==> config.mk <==
export PLATFORM = asap7
export DESIGN_NAME = pipeline_hazard_sequencer_flat
export DESIGN_NICKNAME = d
export VERILOG_FILES = /design/src/rtl/pipeline_hazard_sequencer_if.sv /design/src/rtl/pipeline_hazard_sequencer.sv /design/src/flat_wrapper.sv
export SDC_FILE = /design/constraint.sdc
export NUM_CORES = 1
export LEC_CHECK = 0
export BUFFER_PORTS_ARGS = -buffer_cell BUFx2_ASAP7_75t_R
export CAP_MARGIN = 20
export CORE_MARGIN = 1
export CORE_UTILIZATION = 48
export CORNER = TC
export DETAILED_ROUTE_END_ITERATION = 10
export PLACE_DENSITY = 0.71
export SLEW_MARGIN = 10
export SYNTH_ARGS = -nofsm -noshare
export SYNTH_HDL_FRONTEND = slang
export SYNTH_SLANG_ARGS = --single-unit
==> constraint.sdc <==
# times in ps, capacitances in fF
create_clock -name Clk -period 522 [get_ports Clk]
set_input_delay 52.2 -clock Clk [delete_from_list [all_inputs] [get_ports Clk]]
set_output_delay 52.2 -clock Clk [all_outputs]
set_load 10 [all_outputs]
==> src/rtl/pipeline_hazard_sequencer_if.sv <==
// Decode-stage hazard inputs and pipeline register controls shared between
// the pipeline datapath (master) and its hazard sequencer (slave).
interface pipeline_hazard_sequencer_if #(
  parameter int CNT_W = 32
);
  logic             ID_stall;
  logic             ID_PCSrc;
  logic             MEM_busy;
  logic             Halt_req;
  logic             PC_Write;
  logic             IF_ID_Write;
  logic             IF_ID_Flush;
  logic             ID_EX_Bubble;
  logic             ID_EX_Write;
  logic             EX_MEM_Write;
  logic             MEM_WB_Write;
  logic             Halted;
  logic             Stall_timeout;
  logic [CNT_W-1:0] StallCycles;
  logic [CNT_W-1:0] FlushCount;

  modport master (
    output ID_stall, ID_PCSrc, MEM_busy, Halt_req,
    input  PC_Write, IF_ID_Write, IF_ID_Flush, ID_EX_Bubble, ID_EX_Write,
           EX_MEM_Write, MEM_WB_Write, Halted, Stall_timeout, StallCycles, FlushCount
  );

  modport slave (
    input  ID_stall, ID_PCSrc, MEM_busy, Halt_req,
    output PC_Write, IF_ID_Write, IF_ID_Flush, ID_EX_Bubble, ID_EX_Write,
           EX_MEM_Write, MEM_WB_Write, Halted, Stall_timeout, StallCycles, FlushCount
  );
endinterface

==> src/rtl/pipeline_hazard_sequencer.sv <==
// Per-core pipeline sequencer: prioritises memory wait, RAW stall, halt and
// branch redirect into register enables, runs the halt drain and perf counters.
module pipeline_hazard_sequencer #(
  parameter int CNT_W        = 32,
  parameter int DRAIN_CYCLES = 4,
  parameter int MAX_STALL    = 64
) (
  input  logic                          Clk,
  input  logic                          Reset,
  pipeline_hazard_sequencer_if.slave    hz
);

  localparam int DRAIN_W = $clog2(DRAIN_CYCLES + 1);
  localparam int STALL_W = $clog2(MAX_STALL + 1);
  localparam logic [CNT_W-1:0]   CNT_MAX     = '1;
  localparam logic [STALL_W-1:0] STALL_LIMIT = STALL_W'(MAX_STALL);
  localparam logic [DRAIN_W-1:0] DRAIN_LOAD  = DRAIN_W'(DRAIN_CYCLES - 1);

  typedef enum logic [1:0] {RUN, DRAIN, HALTED} state_e;

  state_e             state_q, state_d;
  logic [DRAIN_W-1:0] drain_q, drain_d;
  logic [STALL_W-1:0] consec_q, consec_d;
  logic [CNT_W-1:0]   stall_cnt_q, stall_cnt_d;
  logic [CNT_W-1:0]   flush_cnt_q, flush_cnt_d;
  logic               timeout_q, timeout_d;
  logic               halted_q;

  // Same-cycle controls; reset forces NOP/bubble injection with everything else frozen.
  always_comb begin
    hz.PC_Write     = 1'b0;
    hz.IF_ID_Write  = 1'b0;
    hz.IF_ID_Flush  = 1'b0;
    hz.ID_EX_Bubble = 1'b0;
    hz.ID_EX_Write  = 1'b0;
    hz.EX_MEM_Write = 1'b0;
    hz.MEM_WB_Write = 1'b0;
    if (Reset) begin
      hz.IF_ID_Flush  = 1'b1;
      hz.ID_EX_Bubble = 1'b1;
    end else if (!hz.MEM_busy) begin
      case (state_q)
        RUN: begin
          hz.ID_EX_Write  = 1'b1;
          hz.EX_MEM_Write = 1'b1;
          hz.MEM_WB_Write = 1'b1;
          if (hz.ID_stall) begin
            hz.ID_EX_Bubble = 1'b1;
          end else if (hz.Halt_req) begin
            hz.IF_ID_Write = 1'b1;
            hz.IF_ID_Flush = 1'b1;
          end else begin
            hz.PC_Write    = 1'b1;
            hz.IF_ID_Write = 1'b1;
            hz.IF_ID_Flush = hz.ID_PCSrc;
          end
        end
        DRAIN: begin
          hz.IF_ID_Flush  = 1'b1;
          hz.ID_EX_Bubble = 1'b1;
          hz.ID_EX_Write  = 1'b1;
          hz.EX_MEM_Write = 1'b1;
          hz.MEM_WB_Write = 1'b1;
        end
        default: ;
      endcase
    end
  end

  // Next-state: a memory freeze holds every register, including the drain count.
  always_comb begin
    state_d     = state_q;
    drain_d     = drain_q;
    consec_d    = consec_q;
    stall_cnt_d = stall_cnt_q;
    flush_cnt_d = flush_cnt_q;
    timeout_d   = timeout_q;
    if (!hz.MEM_busy) begin
      case (state_q)
        RUN: begin
          if (hz.ID_stall) begin
            if (stall_cnt_q != CNT_MAX) stall_cnt_d = stall_cnt_q + 1'b1;
            if (consec_q != STALL_LIMIT) consec_d = consec_q + 1'b1;
            if (consec_d == STALL_LIMIT) timeout_d = 1'b1;
          end else begin
            consec_d = '0;
            if (hz.Halt_req) begin
              state_d = DRAIN;
              drain_d = DRAIN_LOAD;
            end else if (hz.ID_PCSrc && flush_cnt_q != CNT_MAX) begin
              flush_cnt_d = flush_cnt_q + 1'b1;
            end
          end
        end
        DRAIN: begin
          consec_d = '0;
          if (drain_q == '0) state_d = HALTED;
          else               drain_d = drain_q - 1'b1;
        end
        default: consec_d = '0;
      endcase
    end
  end

  always_ff @(posedge Clk) begin
    if (Reset) begin
      state_q     <= RUN;
      drain_q     <= '0;
      consec_q    <= '0;
      stall_cnt_q <= '0;
      flush_cnt_q <= '0;
      timeout_q   <= 1'b0;
      halted_q    <= 1'b0;
    end else begin
      state_q     <= state_d;
      drain_q     <= drain_d;
      consec_q    <= consec_d;
      stall_cnt_q <= stall_cnt_d;
      flush_cnt_q <= flush_cnt_d;
      timeout_q   <= timeout_d;
      halted_q    <= (state_d == HALTED);
    end
  end

  assign hz.Halted        = halted_q;
  assign hz.Stall_timeout = timeout_q;
  assign hz.StallCycles   = stall_cnt_q;
  assign hz.FlushCount    = flush_cnt_q;

endmodule

==> src/flat_wrapper.sv <==
// flat-port wrapper written by rule: the top's interface ports become plain ports
module pipeline_hazard_sequencer_flat 
#(
  parameter int CNT_W        = 32,
  parameter int DRAIN_CYCLES = 4,
  parameter int MAX_STALL    = 64
)
  (Clk, Reset, hz_ID_stall, hz_ID_PCSrc, hz_MEM_busy, hz_Halt_req, hz_PC_Write, hz_IF_ID_Write, hz_IF_ID_Flush, hz_ID_EX_Bubble, hz_ID_EX_Write, hz_EX_MEM_Write, hz_MEM_WB_Write, hz_Halted, hz_Stall_timeout, hz_StallCycles, hz_FlushCount);
  pipeline_hazard_sequencer_if #(.CNT_W(CNT_W)) hz_i ();
  input  logic Clk;
  input  logic Reset;
  input wire logic [$bits(hz_i.ID_stall)-1:0] hz_ID_stall;
  input wire logic [$bits(hz_i.ID_PCSrc)-1:0] hz_ID_PCSrc;
  input wire logic [$bits(hz_i.MEM_busy)-1:0] hz_MEM_busy;
  input wire logic [$bits(hz_i.Halt_req)-1:0] hz_Halt_req;
  output wire logic [$bits(hz_i.PC_Write)-1:0] hz_PC_Write;
  output wire logic [$bits(hz_i.IF_ID_Write)-1:0] hz_IF_ID_Write;
  output wire logic [$bits(hz_i.IF_ID_Flush)-1:0] hz_IF_ID_Flush;
  output wire logic [$bits(hz_i.ID_EX_Bubble)-1:0] hz_ID_EX_Bubble;
  output wire logic [$bits(hz_i.ID_EX_Write)-1:0] hz_ID_EX_Write;
  output wire logic [$bits(hz_i.EX_MEM_Write)-1:0] hz_EX_MEM_Write;
  output wire logic [$bits(hz_i.MEM_WB_Write)-1:0] hz_MEM_WB_Write;
  output wire logic [$bits(hz_i.Halted)-1:0] hz_Halted;
  output wire logic [$bits(hz_i.Stall_timeout)-1:0] hz_Stall_timeout;
  output wire logic [$bits(hz_i.StallCycles)-1:0] hz_StallCycles;
  output wire logic [$bits(hz_i.FlushCount)-1:0] hz_FlushCount;
  assign hz_i.ID_stall = hz_ID_stall;
  assign hz_i.ID_PCSrc = hz_ID_PCSrc;
  assign hz_i.MEM_busy = hz_MEM_busy;
  assign hz_i.Halt_req = hz_Halt_req;
  assign hz_PC_Write = hz_i.PC_Write;
  assign hz_IF_ID_Write = hz_i.IF_ID_Write;
  assign hz_IF_ID_Flush = hz_i.IF_ID_Flush;
  assign hz_ID_EX_Bubble = hz_i.ID_EX_Bubble;
  assign hz_ID_EX_Write = hz_i.ID_EX_Write;
  assign hz_EX_MEM_Write = hz_i.EX_MEM_Write;
  assign hz_MEM_WB_Write = hz_i.MEM_WB_Write;
  assign hz_Halted = hz_i.Halted;
  assign hz_Stall_timeout = hz_i.Stall_timeout;
  assign hz_StallCycles = hz_i.StallCycles;
  assign hz_FlushCount = hz_i.FlushCount;
  pipeline_hazard_sequencer #(.CNT_W(CNT_W), .DRAIN_CYCLES(DRAIN_CYCLES), .MAX_STALL(MAX_STALL)) u_core (.Clk(Clk), .Reset(Reset), .hz(hz_i));
endmodule
==> asap7_excerpts/config.mk <==
# From asap7/config.mk (excerpt)
# A value set with ?= is a default, which the design's own settings replace.
export DONT_USE_CELLS          = *x1p*_ASAP7* *xp*_ASAP7*
export DONT_USE_CELLS          += SDF* ICG*
export IO_PLACER_H             ?= M4
export IO_PLACER_V             ?= M5
export PLACE_DENSITY ?= 0.60
export MIN_ROUTING_LAYER       ?= M2
export MIN_CLK_ROUTING_LAYER   ?= M4
export MAX_ROUTING_LAYER       ?= M7
==> asap7_excerpts/tech.lef <==
# From asap7/lef/asap7_tech_1x_201209.lef (excerpt)
LAYER M2
  TYPE ROUTING ;
  DIRECTION HORIZONTAL ;
  WIDTH 0.018 ;
  PITCH 0.045 0.036 ;
END M2
LAYER M3
  TYPE ROUTING ;
  DIRECTION VERTICAL ;
  PITCH 0.036 ;
  WIDTH 0.018 ;
END M3
LAYER M4
  TYPE ROUTING ;
  DIRECTION HORIZONTAL ;
  PITCH 0.048 ;
  WIDTH 0.024 ;
END M4
LAYER M5
  TYPE ROUTING ;
  DIRECTION VERTICAL ;
  PITCH 0.048 ;
  WIDTH 0.024 ;
END M5
LAYER M6
  TYPE ROUTING ;
  DIRECTION HORIZONTAL ;
  PITCH 0.064 ;
  WIDTH 0.032 ;
END M6
LAYER M7
  TYPE ROUTING ;
  DIRECTION VERTICAL ;
  PITCH 0.064 ;
  WIDTH 0.032 ;
  TYPE ROUTING ;
  DIRECTION VERTICAL ;
END M7
# From asap7/lef/asap7sc7p5t_28_R_1x_220121a.lef (excerpt)
SITE asap7sc7p5t
  CLASS CORE ;
  SIZE 0.054 BY 0.270 ;
END asap7sc7p5t
==> asap7_excerpts/setRC.tcl <==
# From asap7/setRC.tcl (excerpt)
# kohm/um and fF/um, for estimates until the routed wires are extracted.
set_layer_rc -layer M2 -resistance 4.62311E-02 -capacitance 1.84542E-01
set_layer_rc -layer M3 -resistance 3.63251E-02 -capacitance 1.53955E-01
set_layer_rc -layer M4 -resistance 2.03083E-02 -capacitance 1.89434E-01
set_layer_rc -layer M5 -resistance 1.93005E-02 -capacitance 1.71593E-01
set_layer_rc -layer M6 -resistance 1.18619E-02 -capacitance 1.76146E-01
set_layer_rc -layer M7 -resistance 1.25311E-02 -capacitance 1.47030E-01
set_wire_rc -signal -resistance 3.23151E-02 -capacitance 1.73323E-01
set_wire_rc -clock -resistance 5.13971E-02 -capacitance 1.44549E-01
==> asap7_excerpts/cells.lib <==
/* An excerpt, not the whole library; the values are those that the flow read. It holds, for a
   selection of cell families, the type with the most instances after synthesis (run 1). It also
   covers part of the worst setup path after synthesis (run 1). Delay tables are given for some arcs
   of that path. All files have the units and conditions of the first. Everything else is left out.
   */
/* asap7/lib/NLDM/asap7sc7p5t_INVBUF_RVT_TT_nldm_220122.lib.gz */
library (asap7sc7p5t_INVBUF_RVT_TT_nldm_211120) {
  delay_model : table_lookup;
  capacitive_load_unit (1,ff);
  leakage_power_unit : "1pW";
  time_unit : "1ps";
  voltage_unit : "1V";
  nom_temperature : 25;
  nom_voltage : 0.7;
  operating_conditions (PVT_0P7V_25C) {
    process : 1;
    temperature : 25;
    voltage : 0.7;
  }
  cell (INVx1_ASAP7_75t_R) {
    area : 0.04374;
    leakage_power () {
      value : 51.1588;
    }
    pin (Y) {
      direction : output;
      function : "!A";
    }
    pin (A) {
      direction : input;
      capacitance : 0.619928;
    }
  }
}
/* asap7/lib/NLDM/asap7sc7p5t_OA_RVT_TT_nldm_211120.lib.gz */
library (asap7sc7p5t_OA_RVT_TT_nldm_211120) {
  lu_table_template (delay_template_7x7_x1) {
    variable_1 : input_net_transition;
    variable_2 : total_output_net_capacitance;
  }
  cell (OAI21x1_ASAP7_75t_R) {
    area : 0.11664;
    pin (Y) {
      direction : output;
      function : "(!A1 * !A2) + (!B)";
      timing () {
        related_pin : "A2";
        timing_sense : negative_unate;
        timing_type : combinational;
        cell_rise (delay_template_7x7_x1) {
          index_1 ("5, 10, 20, 40, 80, 160, 320");
          index_2 ("0.72, 1.44, 2.88, 5.76, 11.52, 23.04, 46.08");
          values ( \
            "10.3322, 13.1683, 18.7966, 29.9517, 52.2451, 96.7766, 185.788", \
            "11.6909, 14.5349, 20.1832, 31.3675, 53.6559, 98.1501, 187.188", \
            "14.1583, 17.2087, 22.8561, 34.0502, 56.3046, 100.952, 189.98", \
            "17.7709, 21.4119, 27.9083, 39.3948, 61.8334, 106.403, 195.057", \
            "22.9054, 27.3503, 35.5232, 49.1045, 72.5953, 117.166, 206.036", \
            "29.9966, 36.0839, 46.4939, 63.1631, 91.4179, 138.746, 228.205", \
            "40.5997, 48.6266, 61.9226, 83.4973, 119.041, 175.968, 270.975" \
          );
        }
      }
    }
    pin (A1) {
      direction : input;
      capacitance : 1.1124;
    }
    pin (A2) {
      direction : input;
      capacitance : 0.952497;
    }
    pin (B) {
      direction : input;
      capacitance : 1.25069;
    }
  }
}
/* asap7/lib/NLDM/asap7sc7p5t_SEQ_RVT_TT_nldm_220123.lib */
library (asap7sc7p5t_SEQ_RVT_TT_nldm_220123) {
  lu_table_template (delay_template_7x7) {
    variable_1 : input_net_transition;
    variable_2 : total_output_net_capacitance;
  }
  cell (DFFHQNx1_ASAP7_75t_R) {
    area : 0.2916;
    leakage_power () {
      value : 229.737;
    }
    pin (QN) {
      direction : output;
      function : "IQN";
      timing () {
        related_pin : "CLK";
        timing_sense : non_unate;
        timing_type : rising_edge;
        cell_fall (delay_template_7x7) {
          index_1 ("5, 10, 20, 40, 80, 160, 320");
          index_2 ("0.72, 1.44, 2.88, 5.76, 11.52, 23.04, 46.08");
          values ( \
            "45.3965, 50.6291, 58.9449, 71.3712, 92.0028, 130.155, 205.035", \
            "47.1353, 52.3665, 60.6831, 73.1098, 93.7363, 131.906, 206.78", \
            "50.4067, 55.6394, 63.9543, 76.3841, 97.0178, 135.181, 210.049", \
            "56.0443, 61.2689, 69.5821, 82.014, 102.663, 140.816, 215.688", \
            "63.7522, 69.0054, 77.3232, 89.7627, 110.403, 148.556, 223.446", \
            "74.2208, 79.4393, 87.7537, 100.194, 120.85, 159.017, 233.905", \
            "88.24, 93.4425, 101.744, 114.199, 134.848, 173.039, 247.907" \
          );
        }
      }
    }
    pin (CLK) {
      direction : input;
      capacitance : 0.474736;
    }
    pin (D) {
      direction : input;
      capacitance : 0.558822;
    }
    ff (IQN,IQNN) {
      clocked_on : "CLK";
      next_state : "!D";
    }
  }
}
/* asap7/lib/NLDM/asap7sc7p5t_SIMPLE_RVT_TT_nldm_211120.lib.gz */
library (asap7sc7p5t_SIMPLE_RVT_TT_nldm_211120) {
  cell (OR4x1_ASAP7_75t_R) {
    area : 0.10206;
    leakage_power () {
      value : 88.8269;
    }
    pin (Y) {
      direction : output;
      function : "(A) + (B) + (C) + (D)";
    }
    pin (A) {
      direction : input;
      capacitance : 0.596175;
    }
    pin (B) {
      direction : input;
      capacitance : 0.551855;
    }
    pin (C) {
      direction : input;
      capacitance : 0.547777;
    }
    pin (D) {
      direction : input;
      capacitance : 0.567232;
    }
  }
}
* Cells and area after synthesis (run 1), for the excerpt's cell types *
instances and area
  cell                           number  area of all instances (um^2)
  INVx1                          81      3.543
  DFFHQNx1                       78      22.745
  OR4x1                          41      4.184
  OAI21x1                        17      1.983
  types not in the excerpt (24)  268     27.192
  all cells                      485     59.647

* Worst setup path after synthesis (run 1), arc by arc *
Ideal clock, no wire load.

start of the path
  kind = register -> register
  clock arrival at the launching flip-flop = 0.0 ps

arc by arc
  cell      arc        edge in and out  slew at the input (ps)  fanout  output load (fF)  cell delay (ps)
  DFFHQNx1  CLK -> QN  rise -> fall     0.0                     6       4.16              62.7
  OR4x1     A -> Y     fall -> fall     43.0                    4       3.02              52.5
  OR5x1     E -> Y     fall -> fall     30.0                    4       2.28              58.8
  OR3x1     B -> Y     fall -> fall     27.6                    4       2.20              39.4
  OR4x1     C -> Y     fall -> fall     22.3                    4       3.56              52.8
  OAI21x1   A2 -> Y    fall -> rise     33.2                    1       0.58              15.9
  AND3x2    C -> Y     rise -> rise     20.5                    1       0.56              28.7

at the end point
  arrival = 310.8 ps
  data required time = 501.8 ps
  setup slack = 191.0 ps

==> impl_metrics.yaml, run 1 <==
outcome:
  status: "completed"
worst_hold_path:
  min_path_type: "in2reg"
routing:
  top_layer_used: "M5"
  viasPerCell: 6.62
  routed-wl-m3_um: 525
  wl_m4_um: 80
  detail_route.iter0.violations: 110
  totalWireLength_um: 1120
  ant_nets: 0
  wl_m2_um: 455
  dr.pass1.iters: 3
  drc: 0
  vias: 4257
  wl_per_cell_um: 1.73
clock_network:
  cts_buffers: 9
  clkTransAtPathRegs_ps: 24
  postCtsResizedCells: 0
  cts_tree: "built"
  cts_sinks: 78
  cts_setup_buffers: 0
  cts_buffer_depth: 2
  ctsHoldBuffers: 0
  htree_levels: 3
  cts_root_buf: "BUFx4"
  clock_latency_ps: 64
placed_design:
  preCtsSetupSlack_ps: 174
  hpwl_um: 848
  io_buffers: 78
  gp_congestion: 0.541
grt:
  overflow: 0
  grt_pass1_vias: 4174
  grt_max_degree: 67
  grt_usage_pct: 8.01
  grt_pass1_wl_um: 1860
worst_setup_path:
  worstPathMaxFanout: 6
  cpPeakStageDelay_ps: 72
  crit_path_end_kind: "flop"
  crit_path_cell_trace: "OR4x1 > OR5x1 > OR3x1 > OR4x1 > OAI21x1 > AND3x2"
  cp.arrival_ps: 400
  path_class: "reg2reg"
  worst_path_max_delay_cell: "DFFHQNx1"
  required_ps: 574
  crit_top_cell: "OR4x1"
  setup.worst_path.start_class: "flop"
floorplan:
  ios: 79
  die_h_um: 13.1
  num_rows: 40
  coreArea_um2: 120
  start_util_pct: 49.9
  dieArea_um2: 173
  chipWidth_um: 13.1
cells_and_area:
  mostFrequentLayoutCells: "INVx1 (80), BUFx2 (79), DFFHQNx1 (78)"
  syn2layout_area_growth_pct: 14.7
  drive_gt1_share_pct: 34.6
  multi_input_area_um2: 32.1
  num_antenna_cells: 0
  nNetsFinal: 564
  final_common_cell: "INVx1"
  fillers: 670
  seqCellArea_um2: 22.7
timing:
  rsz0062_at_grt: "false"
  period_needed_ps: 348
  setup_viol: 0
  post-route-period-util_pct: 66.7
  fin_worst_skew_ps: 4.02
  finalMaxSlewViolations: 0
  hold_violations: 0
  max_slew_margin_pct: 52.6
  fin_setup_tns_ps: 0
  worst_slew_pin_slew_ps: 152
  fmax_mhz: 2870
  fin_ws_ps: 174
yosys:
  syn-cell-area_um2: 59.6
  ys_seq_area_share_pct: 38.1
  synthesis.instances: 485
  post_synth_num_cell_types: 28
  postSynthAreaPerCell_um2: 0.123
  synth_fp_nets: 491
  ys_seq_elements: 78
  ys_warn_count: 1
job:
  cap_violations: 0
power:
  power_density_nw_per_um2: 4750
  leakage_nw: 66.6
  ir_drop_mv: 3.59
  p_total_uw: 325
[per-layer routing]
metal  vias to the layer above  track usage (%)
M7                           -                0
M6                           0                0
M5                           0             3.82
M4                          64             2.53
M3                         212             15.0
M2                        2215             18.0
M1                        1766                -
[final cells by class]
cell class              count  area share [%]
multi-input cells         309            46.9
flip-flops and latches     78            33.2
repair buffers             79            8.44
inverters                  81            5.20
well taps                  80            3.41
clock buffers              15            2.68
clock inverters             1           0.107
[synthesized netlist by cell type]
library cell  count  area share [%]
OR5x1            10             2.0
XNOR2x2          23             6.2
AO31x2            1            0.39
OAI21x1          17             3.3
NAND2x1          22             3.2
NOR3x1            4             1.1
AOI211x1          1            0.29
OR3x2             2            0.34
NOR2x1           14             2.1
AOI21x1           5            0.98
NOR3x2            1            0.49
INVx1            81             5.9
BUFx2            16             2.0
AND2x2           34             5.0
BUFx3             1            0.15
XNOR2x1           5             1.5
OA21x2            9             1.5
OA211x2           7             1.4
OR4x1            41             7.0
NAND3x1           2            0.54
AO21x1            8             1.2
AND3x1           36             5.3
AND3x2            2            0.34
XOR2x2            1            0.27
OR2x2            19             2.8
DFFHQNx1         78              38
OR3x1            39             5.7
AND4x1            6             1.0
[registers in the layout, indices dropped and copies added (netlist names)]
| name | flops |
|---|---|
| u_core.hz.FlushCount | 32 |
| u_core.hz.Stall_timeout | 1 |
| u_core.drain_q | 3 |
| u_core.hz.Halted | 1 |
| u_core.consec_q | 7 |
| u_core.state_q | 2 |
| u_core.hz.StallCycles | 32 |
[worst paths after layout]
path,start,to,slack [ps],cells past startpoint
setup / recovery,u_core.hz.FlushCount[0],u_core.hz.FlushCount[29],174,6
hold / removal,Reset,u_core.hz.FlushCount[31],25,2
setup reg to reg,u_core.hz.FlushCount[0],u_core.hz.FlushCount[29],174,6
hold reg to reg,u_core.drain_q[2],u_core.drain_q[2],54,1
[logic make-up (layout without fill, tap and decap cells)]
family | after synthesis | in the layout | synth area share [%]
AOI/OAI and AO/OA | 48 | 48 | 9.07
buffers and inverters | 98 | 176 | 8.04
DFF | 78 | 78 | 38.1
and+or+nand+nor | 232 | 232 | 36.8
xor gates and xnor gates | 29 | 29 | 7.92
[critical path, delay by kind of cell, from the launching register on]
family / cells / cell delay [ps]
flops: 1 / 72
simple gates: 5 / 245
compound gates: 1 / 17
[stage by stage]
stage | instance area, µm² | hold WS (ps) | util, % | cells
after CTS | 68.4 | 25.3 | 57.2 | 643
after detailed placement | 66.5 | 54.5 | 55.6 | 627
after floorplan | 59.6 | 51.9 | - | 485
after global routing | 68.4 | 24.2 | 57.2 | 643
final | 68.4 | 25.4 | 57.2 | 643
after global placement | 66.5 | 54.0 | 55.6 | 627
[report_power, final]
part,total [mW],internal (mW),switching [mW]
clock,0.125,0.0645,0.0605
sequential,0.179,0.177,0.00174
combinational,0.0208,0.00656,0.0142
No activity file was read; power rests on OpenSTA's default activity.
==> inputs of run 2 (changes only) <==
PLACE_DENSITY = 0.74   (was 0.71)
clock period = 309 ps   (was 522 ps; I/O delays follow)
==> run 2 against run 1 <==
Compared with the run above:
- the flow now finishes with violations (negative setup slack)
- clock power rose by 76%
- design area grew 13%
- via count increased by 13%
- die area unchanged
- utilization is 7.7 points higher
- first-iteration DRC count is 13% lower
- sequential share of layout area down 4.0 points
- clock-buffer cell count unchanged
- combinational power rose by 94%
- fmax up 9.0%
- cell count grew 15%
- routed wire length increased by 14%
- largest cell class unchanged
==> impl_metrics.yaml, run 2 (synthesis results as in run 1) <==
grt:
  grt_pass1_wl_um: 2060
  grt_usage_pct: 8.87
  grt_max_degree: 67
  grt_pass1_vias: 4653
  overflow: 0
timing:
  worst_slew_pin_slew_ps: 86.7
  rsz0062_at_grt: "true"
  fin_ws_ps: -10.5
  setup_viol: 5
  hold_violations: 0
  fmax_mhz: 3130
  fin_worst_skew_ps: 5.24
  fin_setup_tns_ps: -24.7
  max_slew_margin_pct: 72.9
  period_needed_ps: 320
  post-route-period-util_pct: 103
  finalMaxSlewViolations: 0
worst_setup_path:
  path_class: "reg2reg"
  crit_path_end_kind: "flop"
  worst_path_max_delay_cell: "DFFHQNx1"
  cp-startpoint: "u_core.hz.FlushCount[9]"
  r2r-start: "u_core.hz.FlushCount[9]"
  worstPathMaxFanout: 4
  setup.worst_path.start_class: "flop"
  required_ps: 361
  cpPeakStageDelay_ps: 62
  crit_top_cell: "OR4x1"
  crit_path_cell_trace: "OR4x1 > OR5x1 > OR3x1 > OR4x1 > OAI21x1 > AND3x2"
  cp.arrival_ps: 371
outcome:
  status: "finished, violations left"
  violations: "negative setup slack"
clock_network:
  cts_root_buf: "BUFx4"
  cts_sinks: 78
  htree_levels: 3
  clock_latency_ps: 65
  cts_buffers: 9
  cts_tree: "built"
  cts_buffer_depth: 2
  clkTransAtPathRegs_ps: 27
routing:
  ant_nets: 0
  vias: 4822
  totalWireLength_um: 1270
  drc: 0
  dr.pass1.iters: 4
  viasPerCell: 6.52
  wl_per_cell_um: 1.72
  detail_route.iter0.violations: 96
cells_and_area:
  num_antenna_cells: 0
  final_cells: 740
  drive_gt1_share_pct: 44.7
  final_common_cell: "BUFx3"
  nNetsFinal: 661
  mostFrequentLayoutCells: "BUFx3 (93), INVx1 (80), BUFx2 (79)"
  syn2layout_area_growth_pct: 30.2
  seqCellArea_um2: 22.7
  fillers: 631
  multi_input_area_um2: 32.7
worst_hold_path:
  min_from: "Reset"
  min_path_type: "in2reg"
floorplan:
  die_h_um: 13.1
  dieArea_um2: 173
  coreArea_um2: 120
  num_rows: 40
  start_util_pct: 49.9
  chipWidth_um: 13.1
  ios: 79
placed_design:
  place_inst: 702
  gp_congestion: 0.556
  hpwl_um: 944
  io_buffers: 78
  preCtsSetupSlack_ps: -15.1
power:
  power_density_nw_per_um2: 7240
  leakage_nw: 87.3
  ir_drop_mv: 4.62
job:
  cap_violations: 0
-- run 2: layout make-up --
class	count	area share, %
multi-input combinational	311	42.1
inverter	81	4.58
timing repair buffer	174	18.5
clock buffer	15	2.50
tap	80	3.00
sequential	78	29.3
clock inverter	1	0.0939
-- run 2: metrics by stage --
step,total power [mW],utilization [%],instance area (µm²),hold slack (ps)
floorplan,0.345,-,59.8,43.5
global placement,0.354,61.3,73.3,53.7
detailed placement,0.354,61.3,73.3,54.0
CTS,0.564,64.1,76.7,13.4
global route,0.575,65.0,77.7,11.9
finish,0.562,65.0,77.7,13.0
-- run 2: what timing repair did --
| action | CTS | global route |
|---|---|---|
| gates resized for setup | 2 | 3 |
| gates cloned | 1 | 1 |
| pin swaps | 19 | 19 |
| setup buffers | 12 | 8 |
| setup endpoints to repair | 18 | 29 |
| hold buffers | 0 | 0 |
-- run 2: power by group --
| group | internal [mW] | total [mW] | switching, mW | leakage (nW) |
|---|---|---|---|---|
| clock | 0.117 | 0.220 | 0.103 | 2.58 |
| combinational | 0.0140 | 0.0403 | 0.0262 | 67.6 |
| sequential | 0.300 | 0.301 | 0.00186 | 17.1 |
| total | 0.431 | 0.562 | 0.131 | 87.3 |
-- run 2: layer usage --
metal	global-route usage (%)	wire length, µm	vias up
M1	-	-	1964
M2	19.3	492	2541
M3	18.3	637	263
M4	2.33	99	54
M5	3.19	45	0
M6	0	0	0
M7	0	0	-
-- run 2: worst max-delay path: cells and delay by family, from the launching register on --
kind | cells | cell delay (ps)
DFF | 1 | 62
AOI/OAI and AO/OA | 1 | 17
and+or+nand+nor | 5 | 227
-- run 2: final timing paths --
check	end	slack, ps	depth (start not counted)
setup reg to reg	u_core.hz.FlushCount[29]	-11	6
setup / recovery	u_core.hz.FlushCount[29]	-11	6
hold / removal	u_core.hz.FlushCount[31]	13	3
hold reg to reg	u_core.hz.Stall_timeout	53	1
